--- config.mk ---
export PLATFORM = asap7
export DESIGN_NAME = egress_pkt_arbiter
export DESIGN_NICKNAME = d
export VERILOG_FILES = /design/src/rtl/egress_pkt_arbiter.sv
export SDC_FILE = /design/constraint.sdc
export NUM_CORES = 1
export LEC_CHECK = 0
export BUFFER_PORTS_ARGS = -buffer_cell BUFx4_ASAP7_75t_R
export CAP_MARGIN = 10
export CORE_AREA = 1 1 33.1 33.3
export CORNER = BC
export DETAILED_ROUTE_END_ITERATION = 12
export DIE_AREA = 0 0 34.1 34.3
export PLACE_DENSITY_LB_ADDON = 0.05
export SETUP_SLACK_MARGIN = 5.0
export SLEW_MARGIN = 5
export SYNTH_ARGS = -nofsm -noshare
export SYNTH_HDL_FRONTEND = slang
export SYNTH_SLANG_ARGS = --single-unit
--- constraint.sdc ---
# times in ps, capacitances in fF
create_clock -name ap_clk -period 550 [get_ports ap_clk]
set_input_delay 55 -clock ap_clk [delete_from_list [all_inputs] [get_ports ap_clk]]
set_output_delay 55 -clock ap_clk [all_outputs]
set_load 10 [all_outputs]
--- src/rtl/egress_pkt_arbiter.sv ---
// Packet-granular weighted round-robin arbiter merging two 256b AXI4-Stream sources onto one registered egress.
// Optional per-source packet counters are built only when EGRESS_ARB_PKT_CNT_EN is defined.
module egress_pkt_arbiter #(
    parameter int unsigned QUANTUM = 4,
    parameter int unsigned CNT_W   = 32
) (
    input  logic             ap_clk,
    input  logic             ap_rst_n,
    input  logic             s0_tvalid,
    output logic             s0_tready,
    input  logic [255:0]     s0_tdata,
    input  logic [31:0]      s0_tkeep,
    input  logic             s0_tlast,
    input  logic [11:0]      s0_tuser,
    input  logic [2:0]       s0_tid,
    input  logic             s1_tvalid,
    output logic             s1_tready,
    input  logic [255:0]     s1_tdata,
    input  logic [31:0]      s1_tkeep,
    input  logic             s1_tlast,
    input  logic [11:0]      s1_tuser,
    input  logic [2:0]       s1_tid,
    output logic             m_tvalid,
    input  logic             m_tready,
    output logic [255:0]     m_tdata,
    output logic [31:0]      m_tkeep,
    output logic             m_tlast,
    output logic [11:0]      m_tuser,
    output logic [2:0]       m_tid,
    output logic [CNT_W-1:0] pkt_cnt0,
    output logic [CNT_W-1:0] pkt_cnt1
);
    localparam int unsigned BURST_W = $clog2(QUANTUM + 1);
    localparam logic [BURST_W-1:0] QUANTUM_C = BURST_W'(QUANTUM);

    typedef enum logic [1:0] {
        IDLE  = 2'd0,
        BUSY0 = 2'd1,
        BUSY1 = 2'd2
    } state_t;

    state_t              state_r;
    state_t              next_state_s;
    logic                last_owner_r;
    logic                next_last_owner_s;
    logic [BURST_W-1:0]  burst_cnt_r;
    logic [BURST_W-1:0]  next_burst_cnt_s;
    logic                out_ready_s;
    logic                keep_owner_s;
    logic                grant_s;
    logic                acc0_s;
    logic                acc1_s;
    logic                load_s;
    logic [255:0]        sel_data_s;
    logic [31:0]         sel_keep_s;
    logic                sel_last_s;
    logic [11:0]         sel_user_s;
    logic [2:0]          sel_id_s;

    // Source handshakes and owner selection; a zero burst count means no run is in
    // progress, so a tie goes away from last_owner (source 0 after reset).
    always_comb begin
        out_ready_s  = ~m_tvalid | m_tready;
        s0_tready    = (state_r == BUSY0) & out_ready_s;
        s1_tready    = (state_r == BUSY1) & out_ready_s;
        acc0_s       = s0_tvalid & s0_tready;
        acc1_s       = s1_tvalid & s1_tready;
        load_s       = acc0_s | acc1_s;
        keep_owner_s = (burst_cnt_r != {BURST_W{1'b0}}) && (burst_cnt_r < QUANTUM_C);
        if (s0_tvalid && s1_tvalid) begin
            grant_s = keep_owner_s ? last_owner_r : ~last_owner_r;
        end else if (s0_tvalid) begin
            grant_s = 1'b0;
        end else begin
            grant_s = 1'b1;
        end
    end

    // Next-state, burst accounting and owner history.
    always_comb begin
        next_state_s      = state_r;
        next_last_owner_s = last_owner_r;
        next_burst_cnt_s  = burst_cnt_r;
        case (state_r)
            IDLE: begin
                if (s0_tvalid || s1_tvalid) begin
                    next_state_s = grant_s ? BUSY1 : BUSY0;
                    if (grant_s == last_owner_r) begin
                        if (burst_cnt_r < QUANTUM_C) begin
                            next_burst_cnt_s = burst_cnt_r + BURST_W'(1);
                        end else begin
                            next_burst_cnt_s = burst_cnt_r;
                        end
                    end else begin
                        next_burst_cnt_s  = BURST_W'(1);
                        next_last_owner_s = grant_s;
                    end
                end else begin
                    next_state_s = IDLE;
                end
            end
            BUSY0: begin
                if (acc0_s && s0_tlast) begin
                    next_state_s = IDLE;
                end else begin
                    next_state_s = BUSY0;
                end
            end
            BUSY1: begin
                if (acc1_s && s1_tlast) begin
                    next_state_s = IDLE;
                end else begin
                    next_state_s = BUSY1;
                end
            end
            default: begin
                next_state_s = IDLE;
            end
        endcase
    end

    // Payload mux from whichever source is handing over a beat.
    always_comb begin
        if (acc1_s) begin
            sel_data_s = s1_tdata;
            sel_keep_s = s1_tkeep;
            sel_last_s = s1_tlast;
            sel_user_s = s1_tuser;
            sel_id_s   = s1_tid;
        end else begin
            sel_data_s = s0_tdata;
            sel_keep_s = s0_tkeep;
            sel_last_s = s0_tlast;
            sel_user_s = s0_tuser;
            sel_id_s   = s0_tid;
        end
    end

    // Arbitration state registers.
    always_ff @(posedge ap_clk or negedge ap_rst_n) begin
        if (!ap_rst_n) begin
            state_r      <= IDLE;
            last_owner_r <= 1'b1;
            burst_cnt_r  <= {BURST_W{1'b0}};
        end else begin
            state_r      <= next_state_s;
            last_owner_r <= next_last_owner_s;
            burst_cnt_r  <= next_burst_cnt_s;
        end
    end

    // Egress register stage; payload only changes when a new beat is loaded.
    always_ff @(posedge ap_clk or negedge ap_rst_n) begin
        if (!ap_rst_n) begin
            m_tvalid <= 1'b0;
            m_tdata  <= 256'd0;
            m_tkeep  <= 32'd0;
            m_tlast  <= 1'b0;
            m_tuser  <= 12'd0;
            m_tid    <= 3'd0;
        end else if (load_s) begin
            m_tvalid <= 1'b1;
            m_tdata  <= sel_data_s;
            m_tkeep  <= sel_keep_s;
            m_tlast  <= sel_last_s;
            m_tuser  <= sel_user_s;
            m_tid    <= sel_id_s;
        end else if (m_tready) begin
            m_tvalid <= 1'b0;
        end
    end

`ifdef EGRESS_ARB_PKT_CNT_EN
    // Per-source packet counters, wrapping at 2^CNT_W.
    always_ff @(posedge ap_clk or negedge ap_rst_n) begin
        if (!ap_rst_n) begin
            pkt_cnt0 <= {CNT_W{1'b0}};
            pkt_cnt1 <= {CNT_W{1'b0}};
        end else begin
            if (acc0_s && s0_tlast) begin
                pkt_cnt0 <= pkt_cnt0 + CNT_W'(1);
            end
            if (acc1_s && s1_tlast) begin
                pkt_cnt1 <= pkt_cnt1 + CNT_W'(1);
            end
        end
    end
`else
    assign pkt_cnt0 = {CNT_W{1'b0}};
    assign pkt_cnt1 = {CNT_W{1'b0}};
`endif

endmodule

==> results of run 1 <==
state kept, by name (all words and copies together) (netlist names):
register and count:
m_tvalid 1, last_owner_r 1, m_tkeep 32, m_tuser 12, state_r 2, m_tdata 256, m_tid 3, burst_cnt_r 3
m_tlast 1
synth_stat cells, types with 2 or more instances:
| master | number | area, sq um |
|---|---|---|
| INVx2 | 2 | 0.117 |
| AO32x1 | 2 | 0.233 |
| DFFASRHQNx1 | 311 | 118 |
| AND5x1 | 302 | 35.2 |
| NAND2x1 | 4 | 0.350 |
| AOI22x1 | 2 | 0.292 |
| BUFx3 | 25 | 2.19 |
| BUFx2 | 286 | 20.8 |
| AND4x1 | 3 | 0.306 |
| BUFx4f | 3 | 0.350 |
| AO21x1 | 310 | 27.1 |
| OA21x2 | 302 | 30.8 |
| BUFx6f | 22 | 3.21 |
| OA211x2 | 3 | 0.350 |
| OR5x1 | 2 | 0.233 |
| INVx1 | 313 | 13.7 |
| OR3x1 | 304 | 26.6 |
| AOI21x1 | 2 | 0.233 |
| AND3x1 | 5 | 0.437 |
| AO22x1 | 2 | 0.262 |
worst min-delay path by stage:
| stage | end | slack [ps] |
|---|---|---|
| final | m_tdata[7]$_DFFE_PN0P_ | 5 |
| after global routing | m_tdata[7]$_DFFE_PN0P_ | 1 |
| after CTS | m_tdata[16]$_DFFE_PN0P_ | 2 |
| after detailed placement | last_owner_r$_DFFE_PN1P_ | 41 |
| after global placement | last_owner_r$_DFFE_PN1P_ | 41 |
| after floorplan | last_owner_r$_DFFE_PN1P_ | 29 |
cell type report:
cell class	instances	area, sq um	area share (%)
clock inverters	2	0.219	0.0565
tie cells	375	16.4	4.24
repair buffers	963	99.7	25.7
well taps	298	8.69	2.24
clock buffers	29	7.17	1.85
inverters	315	13.8	3.57
flip-flops and latches	311	118	30.4
multi-input cells	1250	123	31.9
cell families after synthesis:
group / after synthesis
buffers and inverters: 651
other: 2
AND/OR/NAND/NOR: 626
AO/OA/AOI/OAI: 624
flip-flops: 311
through the flow:
| step | setup slack, ps | std cells | cell area, sq um | util (%) | hold WS (ps) |
|---|---|---|---|---|---|
| 6_report | 90.0 | 3543 | 387 | 37.6 | 5.01 |
| 5_1_grt | 114 | 3543 | 387 | 37.6 | 1.24 |
| 4_1_cts | 150 | 3537 | 386 | 37.5 | 1.63 |
| 3_5_place_dp | 140 | 3503 | 378 | 36.7 | 41.4 |
| 3_3_place_gp | 143 | 3503 | 378 | 36.7 | 41.2 |
| 2_1_floorplan | 335 | 2587 | 298 | - | 29.2 |
routing by layer:
layer / GRT usage [%] / up-vias / part of all wire [%]
M1: - / 9530 / -
M2: 24.1 / 14900 / 35
M3: 20.9 / 2006 / 43
M4: 6.91 / 624 / 14
M5: 5.27 / 8 / 8.1
M6: 0 / 0 / 0
M7: 0 / - / 0
cells in the final DEF (no fill, tap or decap), types with 2 or more instances in the layout:
cell	n
NAND2x1	4
BUFx8	6
AO32x1	2
BUFx2	8
AO22x1	2
OA21x2	302
DFFASRHQNx1	311
BUFx12	3
AO21x1	310
AND5x1	302
AND4x2	2
INVx1	313
TIELOx1	64
BUFx16f	21
OR3x1	304
BUFx4	918
OA211x2	3
BUFx6f	16
TIEHIx1	311
OR5x1	2
BUFx3	20
AOI22x1	2
AOI21x1	2
AND3x1	5
power groups by stage:
| stage | Clock (W) | Combinational (W) | Sequential, W |
|---|---|---|---|
| after floorplan | 0 | 0.00407 | 0.00170 |
| after global placement | 0 | 0.00524 | 0.00172 |
| after detailed placement | 0 | 0.00526 | 0.00172 |
| after CTS | 0.000697 | 0.00527 | 0.00170 |
| after global routing | 0.000720 | 0.00545 | 0.00172 |
| final | 0.000685 | 0.00528 | 0.00170 |
critical path: cells and delay by family, from the launching register on:
kind | cells | cell delay (ps)
simple gates | 3 | 137
buf+inv | 2 | 87
flops | 1 | 49
compound gates | 1 | 14
repair_timing:
action                                 in CTS  in global routing
hold buffers                                3                  1
endpoints found under the hold margin      24                  2
gates resized for setup                     0                  0
==> metrics, run 1 <==
combinational family with the most area after synthesis simple AND/OR/NAND/NOR gates; max incr delay on CP ~65 ps; Critical R2R Capture m_tdata[14]$_DFFE_PN0P_; GRT Util Overall 11.5%; crit share post-route between 80% and 90%; top_reg_cell synth DFFASRHQNx1; Setup Crit Path Kind register to register; Synth cell types 29; Worst slew margin less than 1%; vias in the first global route between 20000 and 25000; FFs w/ async S/R, synth 100%; nets@finish 3848; CP max-delay cell BUFx6f; Area Growth Syn to Fin 37.5%; M4 wire len between 1.5 and 2 mm; Post-CTS Setup Repair Bufs 0; cells on worst reg2reg path 6; first-pass GRT wire length approximately 16 mm; std cell rows around 120; type of destination of the critical path register; Antenna Nets Post-Route 0; post-synthesis sequential area ratio 41.9%; R2R Setup Slk around 90 ps; die footprint ~1200 sq um; Worst Max-Slew Pin Slew roughly 320 ps; adder-cell share of the synthesized area 0%; core outline area ~1000 sq um; CP most frequent cell BUFx6f; crit path to m_tdata[14]$_DFFE_PN0P_; Worst Path Required roughly 610 ps; Worst-Skew Late Latency between 70 and 80 ps; final setup vio count 0; synthesized instance count 2214; CP cell instances OR2x4 -> AND4x2 -> BUFx6f -> BUFx6f -> OR3x1 -> OA21x2; Vias/cell between 7 and 8; VDD IR max 0.00515 V; skew final ~10 ps; Die Y around 34 microns; crit path DAT about 520 ps; Tot Pwr about 0.0077 W; Seq cells post-synth roughly 310; TNS Setup 0 ps; sw frac a little under half; Final Hold Fails 0; Clock Path Buffers 3; post-synthesis simple-gate area fraction between 20% and 30%; fin. max-slew vios 0; # IOs between 900 and 1000; CP Launch Type register; CP Launch Point m_tvalid$_DFFE_PN0P_; fraction of layout cells with a size suffix above 1 just over 40%; max-cap viol count 0; # port buffers about 920; internal power roughly 0.0040 W; DRC Markers 0; M3 wire len 5.10 mm; Die W between 30 and 40 microns; switching pwr ~0.0036 W; Initial DRT Pass Iterations 4; CTS root buffer BUFx8; routed len/inst around 3.3 microns; drt total wl around 12 mm; RR Startpoint m_tvalid$_DFFE_PN0P_; CTS Sinks slightly above 300; Initial Util ~27%; # diodes 0; average size of a mapped cell 0.127 sq um; Num CTS Buffers 19; M2 wire length just over 4 mm; H-tree levels 1; RSZ-0062 raised after global routing no; Seq pwr share 22.2%; pin count of the biggest net entering global routing 179; First DRT Iteration DRCs 684; hpwl dp 8.49 mm; LEAKAGE 216 nW; status complete, no violations; Congestion Overflow GR 0; crit path max fanout roughly 120; Mapped Area approximately 280 sq um; Period minus WS final 460 ps; worst min path class input pin to asynchronous set/reset pin; CTS tree built; Power per Cell Area around 20000 nW/um^2; Comb pwr share around 69%; gp weighted congestion 0.578; Ys Warns 1; via count between 20000 and 30000; Achievable Freq 2170 MHz; Fillers ~5200; xor-xnor portion of the synthesized cell area 0%; compound-cell area share of the yosys netlist 21.1%; Clk pwr share under 10%; Worst-path clk slew 17 ps
Power figures use the tool's default switching activity.
==> inputs of run 2 (changes only) <==
==> constraint.sdc (replaced) <==
# times in ps, capacitances in fF
create_clock -name ap_clk -period 440 [get_ports ap_clk]
set_input_delay 44 -clock ap_clk [delete_from_list [all_inputs] [get_ports ap_clk]]
set_output_delay 44 -clock ap_clk [all_outputs]
set_load 10 [all_outputs]
==> run 2 against run 1 <==
Against the previous run:
- combinational power increased by 25%
- cell count increased by 3.2%
- sequential share of layout area decreased by 0.65 points
- die area unchanged
- critical endpoint is now s1_tready
- worst hold slack improved by 0.61 ps
- register-to-register slack improved by 6 ps
- non-clock buffer count increased by 107
==> metrics, run 2 (synthesis results as in run 1) <==
status complete, no violations; Largest Register m_tdata; Area Growth Syn to Fin 40.5%; Die Y 34.3 microns (unchanged); Critical R2R Capture m_tdata[66]$_DFFE_PN0P_; pin count of the biggest net entering global routing 144 (-20%); Num CTS Buffers 20 (+1); Initial Util 27.4% (unchanged); CTS root buffer BUFx8; gp weighted congestion 0.586 (+1.3%); # diodes 0 (unchanged); Initial DRT Pass Iterations 6 (+2); Worst Max-Slew Pin Slew 309 ps (-10.8 ps); fin util 38.5% (+0.82 points); Period minus WS final 378 ps; GRT Util Overall 11.5% (+0.042 points); Worst Path Required 396 ps (-218 ps); Worst-path clk slew 14 ps (-3 ps); std cell rows 119 (unchanged); crit share post-route 85.8%; CTS Sinks 311 (unchanged); RR Startpoint m_tvalid$_DFFE_PN0P_; max-cap viol count 0 (unchanged); most common cell after layout, fill and taps aside BUFx4; fin. max-slew vios 0 (unchanged); sw frac 47.3% (about the same); gr busiest metal M2; switching pwr 0.00457 W (+26%); CTS tree built; # IOs 984 (unchanged); Worst slew margin 3.52% (+3.4 points); GRT M4 Usage 6.87% (-0.039 points); fraction of layout cells with a size suffix above 1 42.3% (+2.0 points); internal power 0.00509 W (+26%); # port buffers 919 (unchanged); worst min path class input pin to register; final setup vio count 0 (unchanged); crit path max fanout 143 (+21%); most frequent cells in the layout BUFx4, INVx1, DFFASRHQNx1, TIEHIx1, AO21x1; LEAKAGE 222 nW (+2.6%); Seq pwr share 22.0% (-0.2 points); nets@finish 3956 (+2.8%); TNS Setup 0 ps (unchanged); routed len/inst 3.26 microns (-2.4%); core outline area 1030 sq um (unchanged); Die W 34.1 microns (unchanged); via count 27500 (+1.8%); M3 usage 21.1% (+0.17 points); Setup Crit Path Kind register to output port; max FFs per register 256 (unchanged); type of destination of the critical path output port; Final Hold Fails 0 (unchanged); CP Launch Type register; Achievable Freq 2650 MHz; crit path to s1_tready; DRC Markers 0 (unchanged); M2 Usage GRT 24.6% (+0.47 points); VDD IR max 0.00597 V (+16%); Worst-Skew Late Latency 70 ps (-4 ps); Clock Path Buffers 3 (unchanged); crit path DAT 334 ps (-191 ps); Clk pwr share 9.5% (+0.6 points); Power per Cell Area 24400 nW/um^2 (+23%); Congestion Overflow GR 0 (unchanged); drt total wl 11.9 mm (+0.68%); RSZ-0062 raised after global routing no; biggest regs m_tdata (256), m_tkeep (32), m_tuser (12); cells on worst reg2reg path 5 (-1); First DRT Iteration DRCs 780 (+14%); first-pass GRT wire length 16.6 mm (+0.78%); CP Launch Point state_r[0]$_DFF_PN0_; R2R Setup Slk 96 ps (+6 ps); die footprint 1170 sq um (unchanged); Antenna Nets Post-Route 0 (unchanged); Post-CTS Setup Repair Bufs 0 (unchanged); Comb pwr share 68.5% (-0.4 points); H-tree levels 1 (unchanged); Vias/cell 7.54 (-1.3%); hpwl dp 8.65 mm (+1.9%); skew final 6.89 ps (-3.31 ps); vias in the first global route 24900 (+0.87%)
[run 2: cell count changes in the layout (fill, tap and decap cells not counted), sizes merged]
cell / before / now
BUF: 992 / 1101
INV: 317 / 320
[run 2: repair_timing]
item	4_1_cts	5_1_grt
endpoints found under the setup margin	0	0
hold buffers	96	1
endpoints found under the hold margin	165	1
resized for setup	0	0
[run 2: critical path, stage by stage (launching register included)]
cell	delay [ps]
DFFASRHQNx1	49
BUFx6f	34
BUFx6f	29
BUFx16f	18
AND3x1	33
BUFx4	26
[run 2: routing by layer]
layer / vias up / wire length [microns] / share of wire [%]
M7: - / 0 / 0
M4: 612 / 1690 / 14
M5: 12 / 886 / 7.4
M1: 9750 / - / -
M6: 0 / 4 / 0.034
M2: 15000 / 4190 / 35
M3: 2191 / 5150 / 43
[run 2: cell type report]
type | count | area (sq um)
multi-input combinational | 1250 | 123
clock buffer | 31 | 7.76
timing repair buffer | 1070 | 107
clock inverter | 5 | 0.467
inverter | 315 | 13.8
tie | 375 | 16.4
fill | 5298 | 633
sequential | 311 | 118
tap | 298 | 8.69
[run 2: power groups by stage]
stage / registers (W) / clock network (W) / logic, W
6_report: 0.00213 / 0.000913 / 0.00662
4_1_cts: 0.00213 / 0.000926 / 0.00663
5_1_grt: 0.00215 / 0.000959 / 0.00683
3_5_place_dp: 0.00216 / 0 / 0.00659
2_1_floorplan: 0.00213 / 0 / 0.00508
3_3_place_gp: 0.00216 / 0 / 0.00658
[run 2: how the worst min path moves through the flow]
stage / slack, ps / cells past startpoint / end / from
floorplan: 18 / 0 / last_owner_r$_DFFE_PN1P_ / ap_rst_n
global placement: 41 / 1 / last_owner_r$_DFFE_PN1P_ / last_owner_r$_DFFE_PN1P_
detailed placement: 41 / 1 / last_owner_r$_DFFE_PN1P_ / last_owner_r$_DFFE_PN1P_
CTS: 0.0003 / 3 / m_tdata[229]$_DFFE_PN0P_ / s0_tdata[229]
global route: 0.2 / 3 / m_tdata[118]$_DFFE_PN0P_ / s0_tdata[118]
finish: 6 / 3 / m_tdata[231]$_DFFE_PN0P_ / s0_tdata[231]
[run 2: through the flow]
stage                     setup WS, ps  instances  power (W)  hold WS, ps  instance area (sq um)
after CTS                         87.5       3651    0.00969     0.000278                    395
after floorplan                    236       2587    0.00721         18.2                    298
after detailed placement           112       3519    0.00875         41.5                    379
final                             62.4       3655    0.00966         5.63                    396
after global placement             113       3519    0.00874         41.3                    379
after global routing              51.7       3655    0.00994        0.160                    396
==> inputs of run 3 (changes only) <==
--- a/config.mk
+++ b/config.mk
@@ -5,12 +5,13 @@
 export SDC_FILE = /design/constraint.sdc
 export NUM_CORES = 1
 export LEC_CHECK = 0
+export ABC_AREA = 1
 export BUFFER_PORTS_ARGS = -buffer_cell BUFx4_ASAP7_75t_R
 export CAP_MARGIN = 10
-export CORE_AREA = 1 1 33.1 33.3
+export CORE_AREA = 1 1 32.6 32.8
 export CORNER = BC
 export DETAILED_ROUTE_END_ITERATION = 12
-export DIE_AREA = 0 0 34.1 34.3
+export DIE_AREA = 0 0 33.6 33.8
 export PLACE_DENSITY_LB_ADDON = 0.05
 export SETUP_SLACK_MARGIN = 5.0
 export SLEW_MARGIN = 5
==> run 3 against run 2 <==
Against the previous run:
- power down 7.8%
- design area is 0.98% lower
- routed wire length fell by 5.4%
- largest power group unchanged
- critical endpoint is now m_tdata[103]$_DFFE_PN0P_
- clock-buffer cell count is 4 lower
- clock power shrank 2.4%
- synthesized area shrank 8.8%
- setup slack better by 37 ps
- largest cell class is now buffers
- critical path depth increased by 3
- global-route usage shrank 0.22 points
- non-clock buffer count grew 199
==> metrics, run 3 <==
status complete, no violations; R2R Setup Slk 99 ps (+3 ps); hpwl dp 7.98 mm (-7.8%); Clk pwr share 10.0% (+0.5 points); most common cell after layout, fill and taps aside BUFx4; final setup vio count 0 (unchanged); sw frac 47.0% (-0.30 points); Worst-Skew Late Latency 72 ps (+2 ps); Worst-path clk slew 16 ps (+2 ps); Die Y 33.8 microns (-1.5%); Clock Path Buffers 3 (unchanged); area leader, netlist DFFASRHQNx1; biggest regs m_tdata (256), m_tkeep (32), m_tuser (12); Die W 33.6 microns (-1.5%); GRT Util Overall 11.3% (-0.22 points); Worst slew margin 27.9% (+24 points); fin util 39.3% (+0.87 points); FFs w/ async S/R, synth 100% (unchanged); CP Launch Point m_tvalid$_DFFE_PN0P_; average size of a mapped cell 0.139 sq um (+9.4%); TNS Setup 0 ps (unchanged); top_reg_cell synth DFFASRHQNx1; switching pwr 0.00419 W (-8.4%); cts hold-fix bufs 293 (+210%); crit path DAT 397 ps (+63 ps); Hold WS 3.83 ps (-1.80 ps); worst min path class input pin to register; first-pass GRT wire length 15.7 mm (-5.3%); internal power 0.00472 W (-7.3%); # IOs 984 (unchanged); max-cap viol count 0 (unchanged); core outline area 996 sq um (-3.2%); max FFs per register 256 (unchanged); CP Launch Type register; Worst Path Required 496 ps (+100 ps); routed len/inst 3.18 microns (-2.6%); CTS tree built; std cell rows 117 (-1.7%); Post-CTS Setup Repair Bufs 0 (unchanged); Congestion Overflow GR 0 (unchanged); top cell type's share of synthesized area 45.9% (+4.0 points); CTS root buffer BUFx8; RR Startpoint m_tvalid$_DFFE_PN0P_; Min-Delay Startpoint s0_tdata[1]; CTS Sinks 311 (unchanged); Critical R2R Capture m_tdata[103]$_DFFE_PN0P_; Comb pwr share 66.4% (-2.1 points); Seq pwr share 23.6% (+1.6 points); type of destination of the critical path register; VDD IR max 0.00580 V (-2.9%); synthesized instance count 1846 (-17%); skew final 7.23 ps (+0.346 ps); Num CTS Buffers 20 (unchanged); Worst Max-Slew Pin Slew 231 ps (-78.0 ps); crit path to m_tdata[103]$_DFFE_PN0P_; DRC Markers 0 (unchanged); Area Growth Syn to Fin 52.5%; Initial DRT Pass Iterations 4 (-2); Achievable Freq 2940 MHz (+11%); RSZ-0062 raised after global routing no; nets@finish 3859 (-2.5%); Initial Util 25.8% (-1.6 points); # diodes 0 (unchanged); synth top area cells DFFASRHQNx1, AO22x2, OR4x1; Ys Warns 1 (unchanged); Largest Register m_tdata; Power per Cell Area 22700 nW/um^2 (-6.9%); First DRT Iteration DRCs 395 (-49%); Antenna Nets Post-Route 0 (unchanged); Final Hold Fails 0 (unchanged); crit share post-route 77.4% (-8.4 points); Seq cells post-synth 311 (unchanged); count leader, synth INVx1; fraction of layout cells with a size suffix above 1 47.6% (+5.3 points); Setup Crit Path Kind register to register; post-synthesis sequential area ratio 45.9% (+4.0 points); drt total wl 11.3 mm (-5.4%); most instantiated cells after synthesis INVx1, DFFASRHQNx1, AO21x1, OR4x1, BUFx2; via count 25400 (-7.8%); pin count of the biggest net entering global routing 155 (+7.6%); Period minus WS final 341 ps (-37.0 ps); H-tree levels 1 (unchanged); most frequent cells in the layout BUFx4, INVx1, DFFASRHQNx1, TIEHIx1, BUFx2; LEAKAGE 201 nW (-9.3%); crit path max fanout 76 (-47%); # port buffers 919 (unchanged); vias in the first global route 23400 (-5.8%); Post-CTS Resized 0 (unchanged); Vias/cell 7.15 (-5.1%); gp weighted congestion 0.570 (-2.8%); fin. max-slew vios 0 (unchanged); die footprint 1140 sq um (-2.9%); cells on worst reg2reg path 8 (+3); Synth cell types 28 (-3.4%); Mapped Area 257 sq um (-8.8%)
run 3: cell count changes after synthesis, sizes merged, moves of 4 or more:
| cell | before | now |
|---|---|---|
| OR3 | 304 | 1 |
| AND5 | 302 | 0 |
| OA21 | 302 | 0 |
| OR4 | 1 | 302 |
| AO22 | 2 | 302 |
| BUF | 336 | 264 |
| OAI21 | 0 | 6 |
| AND3 | 5 | 0 |
| NAND2 | 4 | 9 |
| AO21 | 310 | 306 |
| INV | 315 | 319 |
| NOR2 | 2 | 6 |
run 3: worst min path at each step:
stage / slack [ps] / end / cells after the start
after floorplan: 18 / last_owner_r$_DFFE_PN1P_ / 0
final: 4 / m_tdata[1]$_DFFE_PN0P_ / 3
after CTS: 0.1 / m_tdata[186]$_DFFE_PN0P_ / 3
after global routing: 0.4 / m_tdata[186]$_DFFE_PN0P_ / 3
after detailed placement: 43 / m_tdata[61]$_DFFE_PN0P_ / 1
after global placement: 42 / m_tdata[61]$_DFFE_PN0P_ / 1
run 3: area by class of cell:
cell class | count | area [sq um]
multi-input combinational | 950 | 105
tap | 293 | 8.54
sequential | 311 | 118
inverter | 319 | 14.1
fill | 5279 | 604
clock buffer | 27 | 7.36
tie | 375 | 16.4
clock inverter | 5 | 0.423
timing repair buffer | 1269 | 122
run 3: power groups by stage:
stage	clock network (W)	registers [W]	logic (W)
5_1_grt	0.000943	0.00212	0.00610
6_report	0.000891	0.00210	0.00592
4_1_cts	0.000911	0.00210	0.00591
3_3_place_gp	0	0.00213	0.00582
2_1_floorplan	0	0.00210	0.00430
3_5_place_dp	0	0.00212	0.00583
run 3: routing by layer:
metal / part of all wire (%) / wire, microns / GRT usage, % / vias to the layer above
M7: 0 / 0 / 0 / -
M2: 36 / 4020 / 24.6 / 13900
M5: 8.8 / 991 / 5.92 / 6
M3: 41 / 4660 / 19.5 / 1965
M6: 0 / 0 / 0 / 0
M4: 14 / 1610 / 6.52 / 634
M1: - / - / - / 8923
run 3: per-stage QoR:
step                      std cells  power (W)  instance area (sq um)  setup WS (ps)
after floorplan                2219    0.00641                    273            220
after global placement         3204    0.00795                    360           96.9
after detailed placement       3204    0.00795                    360           97.9
after CTS                      3529    0.00892                    389            116
after global routing           3549    0.00917                    392           79.7
final                          3549    0.00891                    392           99.4
run 3: logic make-up (layout without fill, tap and decap cells):
| logic type | after synthesis | count (layout) | share of synthesized area [%] |
|---|---|---|---|
| AOI/OAI and AO/OA | 623 | 623 | 27.9 |
| xor gates and xnor gates | 2 | 2 | 0.125 |
| buffers and inverters | 583 | 1620 | 13.2 |
| DFF | 311 | 311 | 45.9 |
| other | 2 | 375 | 0.0340 |
| and+or+nand+nor | 325 | 325 | 12.9 |
run 3: worst max-delay path, cell delays in order, from the launching register on:
cell and delay [ps]:
DFFASRHQNx1 46, INVx3 10, NAND2x2 11, INVx5 14
NOR2x2 19, AND2x6 32, NOR2x2 61, BUFx3 42
AO22x2 32
